<file path="config.mk">
export PLATFORM = ihp-sg13g2
export DESIGN_NAME = tm1638_display_sequencer_flat
export DESIGN_NICKNAME = d
export VERILOG_FILES = /design/src/rtl/tm1638_pkg.sv /design/src/rtl/tm1638_display_sequencer_if.sv /design/src/rtl/tm1638_disp_buf.sv /design/src/rtl/tm1638_display_sequencer.sv /design/src/flat_wrapper.sv
export SDC_FILE = /design/constraint.sdc
export NUM_CORES = 1
export LEC_CHECK = 0
export BUFFER_PORTS_ARGS = -buffer_cell sg13g2_buf_2
export CORE_MARGIN = 20
export CORE_UTILIZATION = 55
export DETAILED_ROUTE_END_ITERATION = 10
export GPL_ROUTABILITY_DRIVEN = 0
export PLACE_DENSITY_LB_ADDON = 0.1
export SLEW_MARGIN = 20
export SYNTH_ARGS = -nofsm -noshare
export SYNTH_HDL_FRONTEND = slang
export SYNTH_SLANG_ARGS = --single-unit
</file>
<file path="constraint.sdc">
create_clock -name i_Clk -period 1.1 [get_ports i_Clk]
set_input_delay 0.055 -clock i_Clk [delete_from_list [all_inputs] [get_ports i_Clk]]
set_output_delay 0.055 -clock i_Clk [all_outputs]
set_load 0.1 [all_outputs]
</file>
<file path="src/rtl/tm1638_pkg.sv">
// Shared constants, state type and command-word packing for the TM1638 display sequencer.
package tm1638_pkg;

  localparam logic [7:0] CMD_DATA_FIXED = 8'h44;
  localparam logic [7:0] CMD_ADDR_BASE  = 8'hC0;
  localparam logic [7:0] CMD_DISP_BASE  = 8'h80;

  localparam int WORD_W       = 18;
  localparam int BIT_WRITE    = 17;
  localparam int BIT_HAS_DATA = 16;
  localparam int DATA_LSB     = 8;
  localparam int CMD_LSB      = 0;

  localparam int         BUF_DEPTH = 16;
  localparam logic [4:0] LAST_STEP = 5'd17;

  typedef enum logic [2:0] {
    ST_STARTUP,
    ST_IDLE,
    ST_ISSUE,
    ST_WAIT_ACK,
    ST_WAIT_DONE
  } state_t;

  function automatic logic [WORD_W-1:0] tm1638_word(input logic       i_Write,
                                                    input logic       i_Has_Data,
                                                    input logic [7:0] i_Data,
                                                    input logic [7:0] i_Cmd);
    logic [WORD_W-1:0] w_Word;
    w_Word                  = '0;
    w_Word[BIT_WRITE]       = i_Write;
    w_Word[BIT_HAS_DATA]    = i_Has_Data;
    w_Word[DATA_LSB +: 8]   = i_Data;
    w_Word[CMD_LSB +: 8]    = i_Cmd;
    return w_Word;
  endfunction

endpackage

</file>
<file path="src/rtl/tm1638_display_sequencer_if.sv">
// Command-word handshake between the display sequencer and the TM1638 SPI stage.
interface tm1638_display_sequencer_if;
  logic [17:0] o_Data;
  logic        o_Data_Ready;
  logic        i_SPI_Busy;

  modport master (output o_Data, output o_Data_Ready, input  i_SPI_Busy);
  modport slave  (input  o_Data, input  o_Data_Ready, output i_SPI_Busy);
endinterface

</file>
<file path="src/rtl/tm1638_disp_buf.sv">
// 16x8 display image with asynchronous read and a dirty flag that tracks unsent content.
module tm1638_disp_buf
  import tm1638_pkg::*;
(
  input  logic       i_Clk,
  input  logic       i_Rst,
  input  logic       i_Wr_En,
  input  logic [3:0] i_Wr_Addr,
  input  logic [7:0] i_Wr_Data,
  input  logic [3:0] i_Rd_Addr,
  output logic [7:0] o_Rd_Data,
  input  logic       i_Mark,
  input  logic       i_Clr,
  output logic       o_Dirty
);

  logic [7:0] r_Mem [BUF_DEPTH];
  logic       r_Dirty;

  // A write must never be lost by a simultaneous clear; a weak mark loses to the clear.
  always_ff @(posedge i_Clk) begin
    if (i_Rst) begin
      for (int i = 0; i < BUF_DEPTH; i++) r_Mem[i] <= 8'h00;
      r_Dirty <= 1'b1;
    end else begin
      if (i_Wr_En) r_Mem[i_Wr_Addr] <= i_Wr_Data;
      if (i_Wr_En)     r_Dirty <= 1'b1;
      else if (i_Clr)  r_Dirty <= 1'b0;
      else if (i_Mark) r_Dirty <= 1'b1;
    end
  end

  assign o_Rd_Data = r_Mem[i_Rd_Addr];
  assign o_Dirty   = r_Dirty;

endmodule

</file>
<file path="src/rtl/tm1638_display_sequencer.sv">
// Streams 18-command TM1638 frames (data cmd, 16 address writes, display control) to the SPI stage.
module tm1638_display_sequencer
  import tm1638_pkg::*;
#(
  parameter logic [15:0] STARTUP_CYCLES = 16'd1000,
  parameter bit          AUTO_REFRESH   = 1'b1
) (
  input  logic       i_Clk,
  input  logic       i_Rst,
  input  logic       i_Wr_En,
  input  logic [3:0] i_Wr_Addr,
  input  logic [7:0] i_Wr_Data,
  input  logic [2:0] i_Brightness,
  input  logic       i_Display_On,
  input  logic       i_Refresh,
  tm1638_display_sequencer_if.master spi,
  output logic       o_Busy,
  output logic       o_Frame_Done
);

  state_t      r_State, w_Next_State;
  logic [4:0]  r_Step, w_Next_Step;
  logic [15:0] r_Delay, w_Next_Delay;
  logic [17:0] r_Data, w_Next_Data;
  logic        r_Data_Ready, w_Next_Ready;
  logic        r_Frame_Done, w_Next_Done;
  logic [3:0]  r_Last_Ctrl, w_Next_Last_Ctrl;

  logic [3:0]  w_Ctrl;
  logic [3:0]  w_Rd_Addr;
  logic [7:0]  w_Rd_Data;
  logic [17:0] w_Word;
  logic        w_Dirty;
  logic        w_Clr_Dirty;
  logic        w_Mark_Dirty;

  assign w_Ctrl    = {i_Display_On, i_Brightness};
  assign w_Rd_Addr = r_Step[3:0] - 4'd1;

  tm1638_disp_buf u_buf (
    .i_Clk     (i_Clk),
    .i_Rst     (i_Rst),
    .i_Wr_En   (i_Wr_En),
    .i_Wr_Addr (i_Wr_Addr),
    .i_Wr_Data (i_Wr_Data),
    .i_Rd_Addr (w_Rd_Addr),
    .o_Rd_Data (w_Rd_Data),
    .i_Mark    (w_Mark_Dirty),
    .i_Clr     (w_Clr_Dirty),
    .o_Dirty   (w_Dirty)
  );

  // Buffer bytes and control settings are sampled live when each command is issued.
  always_comb begin
    if (r_Step == 5'd0)
      w_Word = tm1638_word(1'b1, 1'b0, 8'h00, CMD_DATA_FIXED);
    else if (r_Step == LAST_STEP)
      w_Word = tm1638_word(1'b1, 1'b0, 8'h00, CMD_DISP_BASE | {4'h0, w_Ctrl});
    else
      w_Word = tm1638_word(1'b1, 1'b1, w_Rd_Data, CMD_ADDR_BASE | {4'h0, w_Rd_Addr});
  end

  always_comb begin
    w_Next_State     = r_State;
    w_Next_Step      = r_Step;
    w_Next_Delay     = r_Delay;
    w_Next_Data      = r_Data;
    w_Next_Ready     = 1'b0;
    w_Next_Done      = 1'b0;
    w_Next_Last_Ctrl = r_Last_Ctrl;
    w_Clr_Dirty      = 1'b0;
    w_Mark_Dirty     = 1'b0;
    case (r_State)
      ST_STARTUP: begin
        if (r_Delay == STARTUP_CYCLES - 16'd1) w_Next_State = ST_IDLE;
        else                                   w_Next_Delay = r_Delay + 16'd1;
      end
      ST_IDLE: begin
        // Control changes only mark dirty between frames; the final command of a frame sends them anyway.
        w_Mark_Dirty = (w_Ctrl != r_Last_Ctrl);
        if ((AUTO_REFRESH && w_Dirty) || i_Refresh) begin
          w_Next_Step  = 5'd0;
          w_Clr_Dirty  = 1'b1;
          w_Next_State = ST_ISSUE;
        end
      end
      ST_ISSUE: begin
        if (!spi.i_SPI_Busy) begin
          w_Next_Data  = w_Word;
          w_Next_Ready = 1'b1;
          w_Next_State = ST_WAIT_ACK;
          if (r_Step == LAST_STEP) w_Next_Last_Ctrl = w_Ctrl;
        end
      end
      ST_WAIT_ACK: begin
        if (spi.i_SPI_Busy) w_Next_State = ST_WAIT_DONE;
      end
      ST_WAIT_DONE: begin
        if (!spi.i_SPI_Busy) begin
          if (r_Step == LAST_STEP) begin
            w_Next_Done  = 1'b1;
            w_Next_State = ST_IDLE;
          end else begin
            w_Next_Step  = r_Step + 5'd1;
            w_Next_State = ST_ISSUE;
          end
        end
      end
      default: w_Next_State = ST_STARTUP;
    endcase
  end

  always_ff @(posedge i_Clk) begin
    if (i_Rst) begin
      r_State      <= ST_STARTUP;
      r_Step       <= 5'd0;
      r_Delay      <= 16'd0;
      r_Data       <= 18'h0;
      r_Data_Ready <= 1'b0;
      r_Frame_Done <= 1'b0;
      r_Last_Ctrl  <= 4'h0;
    end else begin
      r_State      <= w_Next_State;
      r_Step       <= w_Next_Step;
      r_Delay      <= w_Next_Delay;
      r_Data       <= w_Next_Data;
      r_Data_Ready <= w_Next_Ready;
      r_Frame_Done <= w_Next_Done;
      r_Last_Ctrl  <= w_Next_Last_Ctrl;
    end
  end

  assign spi.o_Data       = r_Data;
  assign spi.o_Data_Ready = r_Data_Ready;
  assign o_Busy           = (r_State != ST_IDLE);
  assign o_Frame_Done     = r_Frame_Done;

endmodule
</file>
<file path="src/flat_wrapper.sv">
// flat-port wrapper written by rule: the top's interface ports become plain ports
module tm1638_display_sequencer_flat import tm1638_pkg::*;
#(
  parameter logic [15:0] STARTUP_CYCLES = 16'd1000,
  parameter bit          AUTO_REFRESH   = 1'b1
)
  (i_Clk, i_Rst, i_Wr_En, i_Wr_Addr, i_Wr_Data, i_Brightness, i_Display_On, i_Refresh, o_Busy, o_Frame_Done, spi_o_Data, spi_o_Data_Ready, spi_i_SPI_Busy);
  tm1638_display_sequencer_if spi_i ();
  input  logic i_Clk;
  input  logic i_Rst;
  input  logic i_Wr_En;
  input  logic [3:0] i_Wr_Addr;
  input  logic [7:0] i_Wr_Data;
  input  logic [2:0] i_Brightness;
  input  logic i_Display_On;
  input  logic i_Refresh;
  output logic o_Busy;
  output logic o_Frame_Done;
  output wire logic [$bits(spi_i.o_Data)-1:0] spi_o_Data;
  output wire logic [$bits(spi_i.o_Data_Ready)-1:0] spi_o_Data_Ready;
  input wire logic [$bits(spi_i.i_SPI_Busy)-1:0] spi_i_SPI_Busy;
  assign spi_o_Data = spi_i.o_Data;
  assign spi_o_Data_Ready = spi_i.o_Data_Ready;
  assign spi_i.i_SPI_Busy = spi_i_SPI_Busy;
  tm1638_display_sequencer #(.STARTUP_CYCLES(STARTUP_CYCLES), .AUTO_REFRESH(AUTO_REFRESH)) u_core (.i_Clk(i_Clk), .i_Rst(i_Rst), .i_Wr_En(i_Wr_En), .i_Wr_Addr(i_Wr_Addr), .i_Wr_Data(i_Wr_Data), .i_Brightness(i_Brightness), .i_Display_On(i_Display_On), .i_Refresh(i_Refresh), .spi(spi_i), .o_Busy(o_Busy), .o_Frame_Done(o_Frame_Done));
endmodule
</file>
== Yosys cells after proc, flatten, opt, wreduce, memory -nomap -nowiden ==
Memory sizes are Yosys's and may differ from the RTL's.
Cells that the tools add are included.
Operators by class
  add/sub/neg operators: 3
  equality and inequality tests: 14
  multiplexer cells: 28
  bitwise logic cells: 4
  reduce and logical (&&, ||, !) cells: 14
Operators by type and width (count)
  $mux W17: 2
  $add A16 B1 Y16 const B: 1
  $eq A16 B10 Y1 const B: 1
  $mux W3: 5
  $mux W5: 3
  $pmux W3 S5: 1
  $mux W1: 13
  $pmux W5 S2: 1
  $mux W8: 1
  $ne A2 B2 Y1 const B: 4
  $reduce_or A8 Y1: 1
  $eq A3 B2 Y1 const B: 2
  $add A5 B1 Y5 const B: 1
  $eq A5 B5 Y1 const B: 1
  $logic_not A5 Y1: 1
  $reduce_and A5 Y1: 1
  $mux W4: 1
  $ne A2 B1 Y1 const B: 2
  $ne A4 B4 Y1: 1
  $not A1 Y1: 4
  $reduce_and A2 Y1: 2
  $reduce_and A4 Y1: 1
  $reduce_bool A2 Y1: 2
  $reduce_or A2 Y1: 2
  9 further kinds: 9
Storage, ports and cells
  register bits: 49
  memory bits (writable): 128
  input port bits: 21
  output and inout bits: 21
  logic and storage cells: 72
  memories: 1
Memories
  u_core.u_buf.r_Mem: depth 16, width 8, read ports 1, clocked after Yosys merged registers in 0, wr ports 16, RTL line tm1638_disp_buf.sv:17  | logic [7:0] r_Mem [BUF_DEPTH];

== Depth between registers and ports, before layout ==
Gate-level depths: netlist (run 1).
  depth in word-level cells: 5
  mapped depth: 8
  mapped depth without buffers: 5

== By module ==
From an unflattened synthesis (run 1), not the netlist that was laid out.
Unflattened totals
  cell total of the unflattened synthesis: 806
  area, all modules: 16722.4 µm²
By module, submodules not included
  tm1638_disp_buf: times used 1, cells each 534, area an instance 12330.1 µm²
  tm1638_display_sequencer: times used 1, cells each 272, area an instance 4392.3 µm²

== Worst setup path after synthesis (run 1) ==
No wires, ideal clock.
  path kind: reg2reg
  start: reg u_core.r_State[1]
  end: reg u_core.u_buf.r_Dirty, in the netlist u_core.u_buf.o_Dirty
  data arrival time: 1065 ps
  data required time: 979 ps
  slack: -86 ps
  cell stages (with the launch flop): 7
  period minus slack after synthesis: 1186 ps
  cells stage by stage: dfrbpq_1 > buf_1 > nand2b_1 > or2_1 > nor3_1 > a21oi_1 > nand2_1
Between the ends
  cells in the longest elaborated chain, start to end: 3
  elaborated cells between the ends (all ways): 5
  classes of those cells: eq/ne: 1; mux: 3; reduce/logical: 1
RTL lines
  from (decl): RTL line tm1638_display_sequencer.sv:21  | state_t r_State, w_Next_State;
  from (signal assigned): RTL line tm1638_display_sequencer.sv:123  | r_State <= w_Next_State;
  $eq A3 B1 Y1 *: RTL line tm1638_display_sequencer.sv:73  | case (r_State)
  $mux W1: RTL line tm1638_display_sequencer.sv:73
  $mux W1 or $reduce_bool A2 Y1 (tied branches)
  to (signal assigned): RTL line tm1638_disp_buf.sv:27  | if (i_Wr_En) r_Dirty <= 1'b1;
  to (signal assigned): RTL line tm1638_disp_buf.sv:28  | else if (i_Clr) r_Dirty <= 1'b0;
  to (signal assigned): RTL line tm1638_disp_buf.sv:29  | else if (i_Mark) r_Dirty <= 1'b1;
  to (decl): RTL line tm1638_disp_buf.sv:18  | logic r_Dirty;
Mark *: on every way between the ends. The rest lies on a longest branch, timed or not.
A chain may end at the register's enable or synchronous reset.

== Final worst setup path (run 1) ==
  start: reg u_core.r_Step[1]
  end: reg u_core.r_Last_Ctrl[2]
Between the ends
  cells in the longest elaborated chain, start to end: 2
RTL lines
  from (decl): RTL line tm1638_display_sequencer.sv:22  | logic [4:0] r_Step, w_Next_Step;
  from (signal assigned): RTL line tm1638_display_sequencer.sv:124  | r_Step <= w_Next_Step;
  $eq A5 B5 Y1: RTL line tm1638_display_sequencer.sv:92  | if (r_Step == LAST_STEP) w_Next_Last_Ctrl = w_Ctrl;
  $reduce_and A3 Y1 (no line)
  to (signal assigned): RTL line tm1638_display_sequencer.sv:129  | r_Last_Ctrl <= w_Next_Last_Ctrl;
  to (decl): RTL line tm1638_display_sequencer.sv:27  | logic [3:0] r_Last_Ctrl, w_Next_Last_Ctrl;
No other way between the ends.

==> metrics.cfg, run 1 <==
[floorplan]
die-height_um=215.8
rows=45
core_mm2=0.02980
taps=0
dieArea_mm2=0.04655
dieWidth_um=215.8
ios=42
start_util_pct=57.02

[pwr]
ir_worst_vdd_uv=51110
pwr_density_cell_mw_per_mm2=754.3
p_leak_nw=629.0

[worst_setup_path]
r2r_cells=6
path_max_fanout=7
worstPathRequired_ns=1.35
end_kind=flop
critPathTopFamily=simple AND/OR/NAND/NOR gates
cp-start-kind=flop
slowest_delay_ns=0.23
r2r-start=u_core.r_Step[1]$_SDFFE_PP0P_
crit_buf_inv=2
cpMaxStageDelayCell=or2_2
critPathArrivalTime_ns=1.42
criticalPathCategory=flop to flop
r2r_end=u_core.r_Last_Ctrl[2]$_SDFFE_PP0P_
path_cells=buf_8 > nand3b_1 > or2_2 > buf_2 > o21ai_1 > a21oi_1
reg2reg_slack_ns=-0.07

[sta]
report.final.hold_viol_count=0
setup_viol=24
drv_fanout=1
drv_slew=0
fin_ws_ns=-0.06775
fin_skew_ns=0.008085
tightest_slew_ns=0.3108
finalCritPeriodShare_pct=106.2
slew_headroom_pct=87.60
max_freq_mhz=856.3
rsz0062_at_grt=true
fin_crit_ns=1.168

[synth]
synth.avg_cell_area_um2=17.29
yosysUniqueCellTypes=38
synth_top_flop_cell=dfrbpq_1
syn_inst=983
synth-seq-cells=175
yosysWarnings=1
synth-seq-area-share_pct=50.45
syn_area_mm2=0.01699

[layout]
fin_nets=1400
final_util_pct=74.51
fin_area_mm2=0.02220
final_layout_size_suffix_gt1_share_pct=16.59
antenna_cells=0
most-common-layout-cells=tiehi (175), dfrbpq_1 (163), buf_1 (128)
layout_commonest_cell=tiehi
syn_to_final_growth_pct=30.68

[status]
violations=max-fanout violations, negative setup slack
status=complete, but fails checks

[route]
ant_nets=0
via_per_inst=5.606
drt_iter0_drc=393
drc=0
drt-metal2-wl_mm=18.19
avgRoutedWirePerCell_um=25.75
dr_wl_metal4_mm=1.045
dr_total_vias=7803
drt_first_pass_iters=5
wl_metal3_mm=16.60
finalWirelength_mm=35.84

[grt]
grt_pass1_wl_mm=55.46
antenna_found_initial=0
grt_pass1_vias=8140
overflow=0
grt_max_degree=17
grt_usage_pct=10.45

[clock_network]
cts-root-buf=buf_8
clk_pin_slew_ns=0.03
cts_num_sinks=175
cts_tree=done
h-tree-depth=5
cts_made_buffers=49
cts.path.max_buffers=3
clk_latency_ns=0.38

[place]
dpl.hpwl_mm=26.28
portBuffers=39
post_dp_cell_area_mm2=0.01958

[flow_run]
max_cap_viol_count=0

[worst_hold_path]
whs_path_depth=4
whs_endpoint=u_core.u_buf.r_Mem[13][1]$_SDFFCE_PN0P_
min_path_type=input port to flop
holdCritStartpoint=i_Wr_Data[1]

synth_stat cells (14+ instances only):
cell type	count	area, µm²
a221oi_1	17	246.8
or2_1	15	136.1
nand2b_1	101	916.3
nor2_1	42	304.8
nor2b_1	62	562.5
mux2_1	60	1089
o21ai_1	118	1070
mux4_1	14	533.4
a21oi_1	22	199.6
buf_2	39	353.8
nand3_1	20	181.4
buf_1	49	355.6
xor2_1	14	203.2
dfrbpq_1	175	8573
nand2_1	113	820.1
worst max path at each step:
stage                                               from                            endpoint  cells past startpoint
after global routing       u_core.r_Step[1]$_SDFFE_PP0P_  u_core.r_Last_Ctrl[3]$_SDFFE_PP0P_                      6
after CTS                 u_core.r_State[1]$_SDFFE_PP0P_                              o_Busy                      5
after detailed placement   u_core.r_Step[0]$_SDFFE_PP0P_   u_core.spi.o_Data[8]$_SDFFE_PP0P_                      7
after floorplan            u_core.r_Step[1]$_SDFFE_PP0P_  u_core.spi.o_Data[13]$_SDFFE_PP0P_                      7
final                      u_core.r_Step[1]$_SDFFE_PP0P_  u_core.r_Last_Ctrl[2]$_SDFFE_PP0P_                      6
after global placement     u_core.r_Step[1]$_SDFFE_PP0P_   u_core.spi.o_Data[9]$_SDFFE_PP0P_                      7
kinds of logic (layout without fill, tap and decap cells):
kind of cell / after synthesis / after routing / synth area share [%]
buffers and inverters: 110 / 344 / 5.756
other: 2 / 177 / 0.08543
DFF: 175 / 175 / 50.45
AOI/OAI and AO/OA: 179 / 179 / 10.46
and+or+nand+nor: 422 / 422 / 21.90
muxes: 74 / 74 / 9.546
xor gates and xnor gates: 21 / 21 / 1.794
sequential cells by signal, indices dropped and copies added, names as in the netlist:
name / count
u_core.o_Frame_Done: 1
u_core.r_Delay: 16
u_core.r_Last_Ctrl: 4
u_core.r_State: 3
u_core.r_Step: 5
u_core.spi.o_Data: 16
u_core.spi.o_Data_Ready: 1
u_core.u_buf.o_Dirty: 1
u_core.u_buf.r_Mem: 128
power by group:
| group | switching [mW] | internal, mW |
|---|---|---|
| logic | 0.749 | 0.617 |
| clock network | 2.12 | 4.36 |
| registers | 0.0678 | 8.84 |
| total | 2.94 | 13.8 |
worst min-delay path, stage by stage:
cell and delay (ns):
buf_2 0.06, buf_1 0.14, nand2_1 0.06, o21ai_1 0.04
metrics by stage:
stage,total power [mW],std cells,hold WS (ns),worst slack [ns],TNS [ns]
6_report,16.75,1392,0.02785,-0.06775,-0.6587
5_1_grt,17.22,1392,0.02915,-0.1380,-2.907
4_1_cts,16.70,1379,0.01117,-0.08367,-0.3672
3_5_place_dp,10.05,1283,0.2544,-0.1408,-1.237
3_3_place_gp,10.04,1283,0.2364,-0.09732,-0.7190
2_1_floorplan,9.753,1158,0.1608,0.03174,0
layer usage:
metal / global-route usage (%) / up-vias / part of all wire (%)
Metal1: - / 4116 / -
Metal2: 24.69 / 3496 / 51
Metal3: 17.60 / 191 / 46
Metal4: 0.2490 / 0 / 2.9
Metal5: 0 / - / 0
timing repair:
action,CTS,global route
gates cloned,0,0
hold endpoints to repair,35,0
pin swaps,30,37
setup buffers,19,16
hold buffers,14,0
gates resized for setup,47,50
setup endpoints to repair,29,44
final cells by class:
| cell class | instances | area [µm²] |
|---|---|---|
| clock buffer | 49 | 1504 |
| inverter | 12 | 72.58 |
| sequential | 175 | 8595 |
| clock inverter | 15 | 81.65 |
| fill | 1329 | 7597 |
| tie | 177 | 1285 |
| timing repair buffer | 268 | 3090 |
| multi-input combinational | 696 | 7577 |
Note: power is estimated with default switching activity, not from simulation.
==> run 2: changes to the inputs <==
==> constraint.sdc (replaced) <==
create_clock -name i_Clk -period 1.1 [get_ports i_Clk]
set_input_delay 0.055 -clock i_Clk [delete_from_list [all_inputs] [get_ports i_Clk]]
set_output_delay 0.055 -clock i_Clk [all_outputs]
set_load 0.05 [all_outputs]
==> run 2 against run 1 <==
- the flow still finishes with violations (max-fanout violations, negative setup slack)
- largest cell class unchanged
- combinational power is 11% lower
- critical path type unchanged
- highest routed layer unchanged
- largest power group unchanged
- sequential power hardly changed
- sequential share of layout area is 0.20 points higher
- cell area is 0.60% lower
- worst hold slack better by 0.044 ns
- non-clock buffer count is 3 higher
- core utilization is 0.45 points lower
==> metrics.cfg, run 2 (synthesized netlist as in run 1, its figures left out) <==
[route]
drt_iter0_drc=390  ; -0.76%
avgRoutedWirePerCell_um=25.12  ; -2.4%
drt_first_pass_iters=4  ; -1
ant_nets=0  ; unchanged
dr_total_vias=7741  ; -0.79%
finalWirelength_mm=35.05  ; -2.2%
via_per_inst=5.549  ; -1.0%
drc=0  ; unchanged

[flow_run]
max_cap_viol_count=0  ; unchanged

[sta]
rsz0062_at_grt=true
drv_fanout=1  ; unchanged
whs_ns=0.07230  ; +0.04446 ns
fin_skew_ns=0.01339  ; +0.005303 ns
report.final.hold_viol_count=0  ; unchanged
slew_headroom_pct=90.18  ; +2.6 points
setup_viol=18  ; -25%
finalCritPeriodShare_pct=110.1  ; +4.0 points
drv_slew=0  ; unchanged
fin_crit_ns=1.211  ; +0.04372 ns
fin_ws_ns=-0.1115  ; -0.04372 ns
tns_ns=-0.8090  ; -0.1503 ns
max_freq_mhz=825.4  ; -3.6%
tightest_slew_ns=0.2462  ; -0.06461 ns

[pwr]
total_power_mw=16.61  ; -0.85%
pwr_density_cell_mw_per_mm2=752.5  ; -0.24%
p_leak_nw=643.0  ; +2.2%
ir_worst_vdd_uv=12300  ; -76%

[floorplan]
ios=42  ; unchanged
core_mm2=0.02980  ; unchanged
taps=0  ; unchanged
dieArea_mm2=0.04655  ; unchanged
rows=45  ; unchanged
dieWidth_um=215.8  ; unchanged
die-height_um=215.8  ; unchanged
start_util_pct=57.02  ; unchanged

[clock_network]
cts_tree=done
h-tree-depth=5  ; unchanged
clk_latency_ns=0.38  ; about the same
cts-root-buf=buf_8
cts_num_sinks=175  ; unchanged
cts_made_buffers=49  ; unchanged
cts.path.max_buffers=3  ; unchanged
clk_pin_slew_ns=0.03  ; about the same

[worst_setup_path]
critPathArrivalTime_ns=1.45  ; +0.03 ns
path_max_fanout=5  ; -2
cp-endpoint=u_core.spi.o_Data[12]$_SDFFE_PP0P_
criticalPathCategory=flop to flop
end_kind=flop
r2r_end=u_core.spi.o_Data[12]$_SDFFE_PP0P_
r2r_cells=8  ; +2
cp-start-kind=flop
worstSetupStartpoint=u_core.r_Step[1]$_SDFFE_PP0P_
worstPathRequired_ns=1.34  ; about the same
reg2reg_slack_ns=-0.11  ; -0.04 ns
r2r-start=u_core.r_Step[1]$_SDFFE_PP0P_

[status]
status=complete, but fails checks
violations=max-fanout violations, negative setup slack

[layout]
antenna_cells=0  ; unchanged
fin_nets=1403  ; +0.21%
syn_to_final_growth_pct=29.89
largest_reg_flops=128  ; unchanged
most-common-layout-cells=tiehi (175), dfrbpq_1 (167), buf_1 (132)
final_util_pct=74.06  ; -0.45 points
largest_register=u_core.u_buf.r_Mem
final_cell_count_no_fill=1395  ; +0.22%
final_layout_size_suffix_gt1_share_pct=15.77  ; -0.82 points
layout_commonest_cell=tiehi

[grt]
grt_pass1_vias=8012  ; -1.6%
antenna_found_initial=0  ; unchanged
overflow=0  ; unchanged
grt_max_degree=17  ; unchanged
grt_usage_pct=10.03  ; -0.42 points
grt_pass1_wl_mm=53.23  ; -4.0%

[place]
dpl.hpwl_mm=26.01  ; -1.0%
dpl.cell_count=1283  ; unchanged
portBuffers=39  ; unchanged

[worst_hold_path]
min_path_type=input port to flop

-- run 2: cell types whose count changed in the layout (fill, tap and decap cells not counted), sizes merged --
cell,delta
buf,+2
dlygate4sd3,+1
-- run 2: through the flow --
stage	cell area (µm²)	setup WS (ns)
after floorplan	18280	0.03174
after global placement	19500	-0.08660
after detailed placement	19500	-0.1266
after CTS	21610	-0.06209
after global routing	22070	-0.1606
final	22070	-0.1115
-- run 2: per-layer routing --
layer	part of all wire, %	GRT usage [%]	routed length (µm)
Metal5	0	0	0
Metal4	2.7	0.2011	934
Metal3	47	17.44	16520
Metal2	50	23.05	17590
-- run 2: worst max-delay path: stages (launching register included) --
cell,delay (ns)
dfrbpq_2,0.20
buf_1,0.08
nor3_2,0.10
buf_2,0.13
buf_8,0.09
xnor2_1,0.15
or2_1,0.14
nand4_1,0.12
o21ai_1,0.09
-- run 2: cell type report --
cell class                 instances  area, µm²
clock inverter                    15      81.65
sequential                       175       8588
timing repair buffer             271       2994
multi-input combinational        696       7550
clock buffer                      49       1504
inverter                          12      68.95
tie                              177       1285
fill                            1298       7731
-- run 2: timing repair --
action	4_1_cts	5_1_grt
setup buffers	12	21
setup endpoints to repair	25	38
hold endpoints to repair	39	0
pin swaps	21	51
resized for setup	39	50
hold buffers	15	0
-- run 2: power breakdown --
part / internal, mW / switching, mW
Clock: 4.36 / 2.14
Sequential: 8.83 / 0.0648
Combinational: 0.570 / 0.646
Total: 13.8 / 2.85
-- run 2: worst min path at each step --
stage / start / endpoint / slack [ns] / depth (start not counted)
2_1_floorplan: i_Brightness[0] / u_core.r_Last_Ctrl[0]$_SDFFE_PP0P_ / 0.16 / 2
6_report: i_Rst / u_core.u_buf.r_Mem[15][6]$_SDFFCE_PN0P_ / 0.07 / 4
3_5_place_dp: i_Wr_Data[6] / u_core.u_buf.r_Mem[8][6]$_SDFFCE_PN0P_ / 0.26 / 3
4_1_cts: i_Rst / u_core.u_buf.r_Mem[15][6]$_SDFFCE_PN0P_ / 0.06 / 4
5_1_grt: i_Rst / u_core.spi.o_Data[7]$_SDFFE_PP0P_ / 0.07 / 4
3_3_place_gp: i_Wr_Data[6] / u_core.u_buf.r_Mem[8][6]$_SDFFCE_PN0P_ / 0.26 / 3
==> run 3: changes to the inputs <==
--- a/config.mk
+++ b/config.mk
@@ -6,10 +6,12 @@
 export NUM_CORES = 1
 export LEC_CHECK = 0
 export BUFFER_PORTS_ARGS = -buffer_cell sg13g2_buf_2
+export CORE_ASPECT_RATIO = 1.5
 export CORE_MARGIN = 20
 export CORE_UTILIZATION = 55
 export DETAILED_ROUTE_END_ITERATION = 10
 export GPL_ROUTABILITY_DRIVEN = 0
+export MAX_ROUTING_LAYER = Metal4
 export PLACE_DENSITY_LB_ADDON = 0.1
 export SLEW_MARGIN = 20
 export SYNTH_ARGS = -nofsm -noshare
==> run 3 against run 2 <==
- the run still ends with max-fanout violations, negative setup slack unresolved
- worst hold slack worse by 0.056 ns
- core utilization fell by 1.9 points
- sequential power about the same
- total power shrank 0.68%
- sequential share of layout area up 0.38 points
- flip-flop and latch count stayed put
- largest power group unchanged
- cell area shrank 1.0%
- routed wire length shrank 1.3%
- worst setup slack got worse by 0.021 ns
- count of clock-buffer cells in the layout stayed put
==> metrics.cfg, run 3 (synthesized netlist as in run 1, its figures left out) <==
[route]
dr_total_vias=7809  ; +0.88%
ant_nets=0  ; unchanged
drt_first_pass_iters=5  ; +1
drc=0  ; unchanged
via_per_inst=5.622  ; +1.3%
finalWirelength_mm=34.57  ; -1.3%
drt_iter0_drc=399  ; +2.3%
avgRoutedWirePerCell_um=24.89  ; -0.92%

[grt]
grt_pass1_wl_mm=53.29  ; +0.12%
antenna_found_initial=0  ; unchanged
grt_pass1_vias=7896  ; -1.4%
overflow=0  ; unchanged
grt_max_degree=17  ; unchanged
grt_usage_pct=13.82  ; +3.8 points

[layout]
syn_to_final_growth_pct=28.56
antenna_cells=0  ; unchanged
fin_nets=1397  ; -0.43%
final_layout_size_suffix_gt1_share_pct=14.11  ; -1.7 points
largest_register=u_core.u_buf.r_Mem
final_cell_count_no_fill=1389  ; -0.43%
largest_reg_flops=128  ; unchanged
layout_commonest_cell=tiehi
final_util_pct=72.15  ; -1.9 points
most-common-layout-cells=tiehi (175), dfrbpq_1 (169), buf_1 (141)

[clock_network]
cts-root-buf=buf_8
cts_num_sinks=175  ; unchanged
cts.path.max_buffers=3  ; unchanged
h-tree-depth=5  ; unchanged
cts_made_buffers=49  ; unchanged
cts_tree=done
clk_pin_slew_ns=0.03  ; about the same
clk_latency_ns=0.38  ; about the same

[pwr]
pwr_density_cell_mw_per_mm2=755.1  ; +0.35%
comb_power_share_pct=6.7  ; -0.6 points
switching_share_pct=17.14  ; about the same
total_power_mw=16.50  ; -0.68%
p_leak_nw=678.6  ; +5.5%
sequentialPowerShare_pct=53.9  ; +0.3 points
ir_worst_vdd_uv=16810  ; +37%
clkPwrFrac_pct=39.4  ; +0.3 points
intPower_mw=13.67  ; -0.67%
switching_power_mw=2.827  ; -0.73%

[worst_setup_path]
end_kind=flop
worstPathRequired_ns=1.36  ; +0.02 ns
critPathArrivalTime_ns=1.50  ; +0.05 ns
criticalPathCategory=flop to flop
path_max_fanout=6  ; +1
cp-start-kind=flop

[place]
portBuffers=39  ; unchanged
dpl.hpwl_mm=26.17  ; +0.65%
dpl.cell_count=1286  ; +0.23%

[sta]
finalCritPeriodShare_pct=112.1  ; +1.9 points
fin_skew_ns=0.01856  ; +0.005176 ns
fin_ws_ns=-0.1328  ; -0.02138 ns
max_freq_mhz=811.1  ; -1.7%
slew_headroom_pct=88.89  ; -1.3 points
fin_crit_ns=1.233  ; +0.02138 ns
drv_slew=0  ; unchanged
tns_ns=-0.6741  ; +0.1350 ns
tightest_slew_ns=0.2786  ; +0.03241 ns
drv_fanout=1  ; unchanged
setup_viol=9  ; -9
rsz0062_at_grt=true
report.final.hold_viol_count=0  ; unchanged

[floorplan]
ios=42  ; unchanged
rows=56  ; +24%
die-height_um=255.3  ; +18%
taps=0  ; unchanged
core_mm2=0.03028  ; +1.6%
dieArea_mm2=0.04685  ; +0.63%
dieWidth_um=183.5  ; -15%
start_util_pct=56.12  ; -0.90 points

[worst_hold_path]
min_path_type=input port to flop

[status]
status=complete, but fails checks
violations=max-fanout violations, negative setup slack

[flow_run]
max_cap_viol_count=0  ; unchanged

-- run 3: cell count changes in the layout (fill, tap and decap cells not counted), sizes merged --
cell,previous run,this run
buf,305,301
dlygate4sd3,15,13
-- run 3: final timing paths --
path                                                            to  cells after the start                          startpoint  slack, ns
worst max-delay path            u_core.spi.o_Data[15]$_SDFFE_PP0P_                      7       u_core.r_Step[0]$_SDFFE_PP0P_      -0.13
worst min-delay path                u_core.r_State[1]$_SDFFE_PP0P_                      5                           i_Refresh       0.02
worst max register to register  u_core.spi.o_Data[15]$_SDFFE_PP0P_                      7       u_core.r_Step[0]$_SDFFE_PP0P_      -0.13
worst min register to register  u_core.spi.o_Data[17]$_SDFFE_PP0P_                      2  u_core.spi.o_Data[17]$_SDFFE_PP0P_       0.29
-- run 3: critical path: stages, from the launching register on --
cell      delay [ns]
dfrbpq_2        0.21
buf_8           0.09
buf_1           0.11
buf_8           0.11
mux4_1          0.25
mux2_1          0.13
mux2_1          0.11
a21o_1          0.11
-- run 3: per-layer routing --
layer | routed length [µm] | vias to the layer above | track usage [%] | part of all wire, %
Metal3 | 13580 | 210 | 13.84 | 39
Metal1 | - | 4103 | - | -
Metal4 | 1712 | 0 | 0.6298 | 5.0
Metal5 | 0 | - | - | 0
Metal2 | 19280 | 3496 | 26.97 | 56
-- run 3: final cells by class --
class,instances,area (µm²)
tie,177,1285
fill,1362,8433
sequential,175,8584
clock buffer,49,1504
timing repair buffer,265,2801
multi-input combinational,696,7524
clock inverter,15,81.65
inverter,12,65.32
-- run 3: power by group through the flow --
stage          clock network [mW]  registers, mW  logic, mW
4_1_cts                      6.54           8.89       1.05
3_3_place_gp                    0           8.96      0.993
3_5_place_dp                    0           8.96       1.00
2_1_floorplan                   0           8.99      0.691
5_1_grt                      6.85           8.90       1.23
6_report                     6.49           8.89       1.11
-- run 3: per-stage QoR --
step / setup slack [ns] / hold WS (ns) / instance area (µm²)
6_report: -0.1328 / 0.01615 / 21850
5_1_grt: -0.1282 / 0.007241 / 21850
4_1_cts: -0.09849 / 0.0004501 / 21520
3_5_place_dp: -0.1697 / 0.2473 / 19570
3_3_place_gp: -0.1539 / 0.2413 / 19570
2_1_floorplan: 0.03174 / 0.1608 / 18280
-- run 3: what timing repair did --
| item | CTS | global route |
|---|---|---|
| gates resized for setup | 18 | 33 |
| pin swaps | 22 | 33 |
| hold buffers | 13 | 0 |
| setup buffers | 6 | 20 |
| hold endpoints to repair | 32 | 0 |
| setup endpoints to repair | 33 | 58 |
| gates cloned | 0 | 0 |
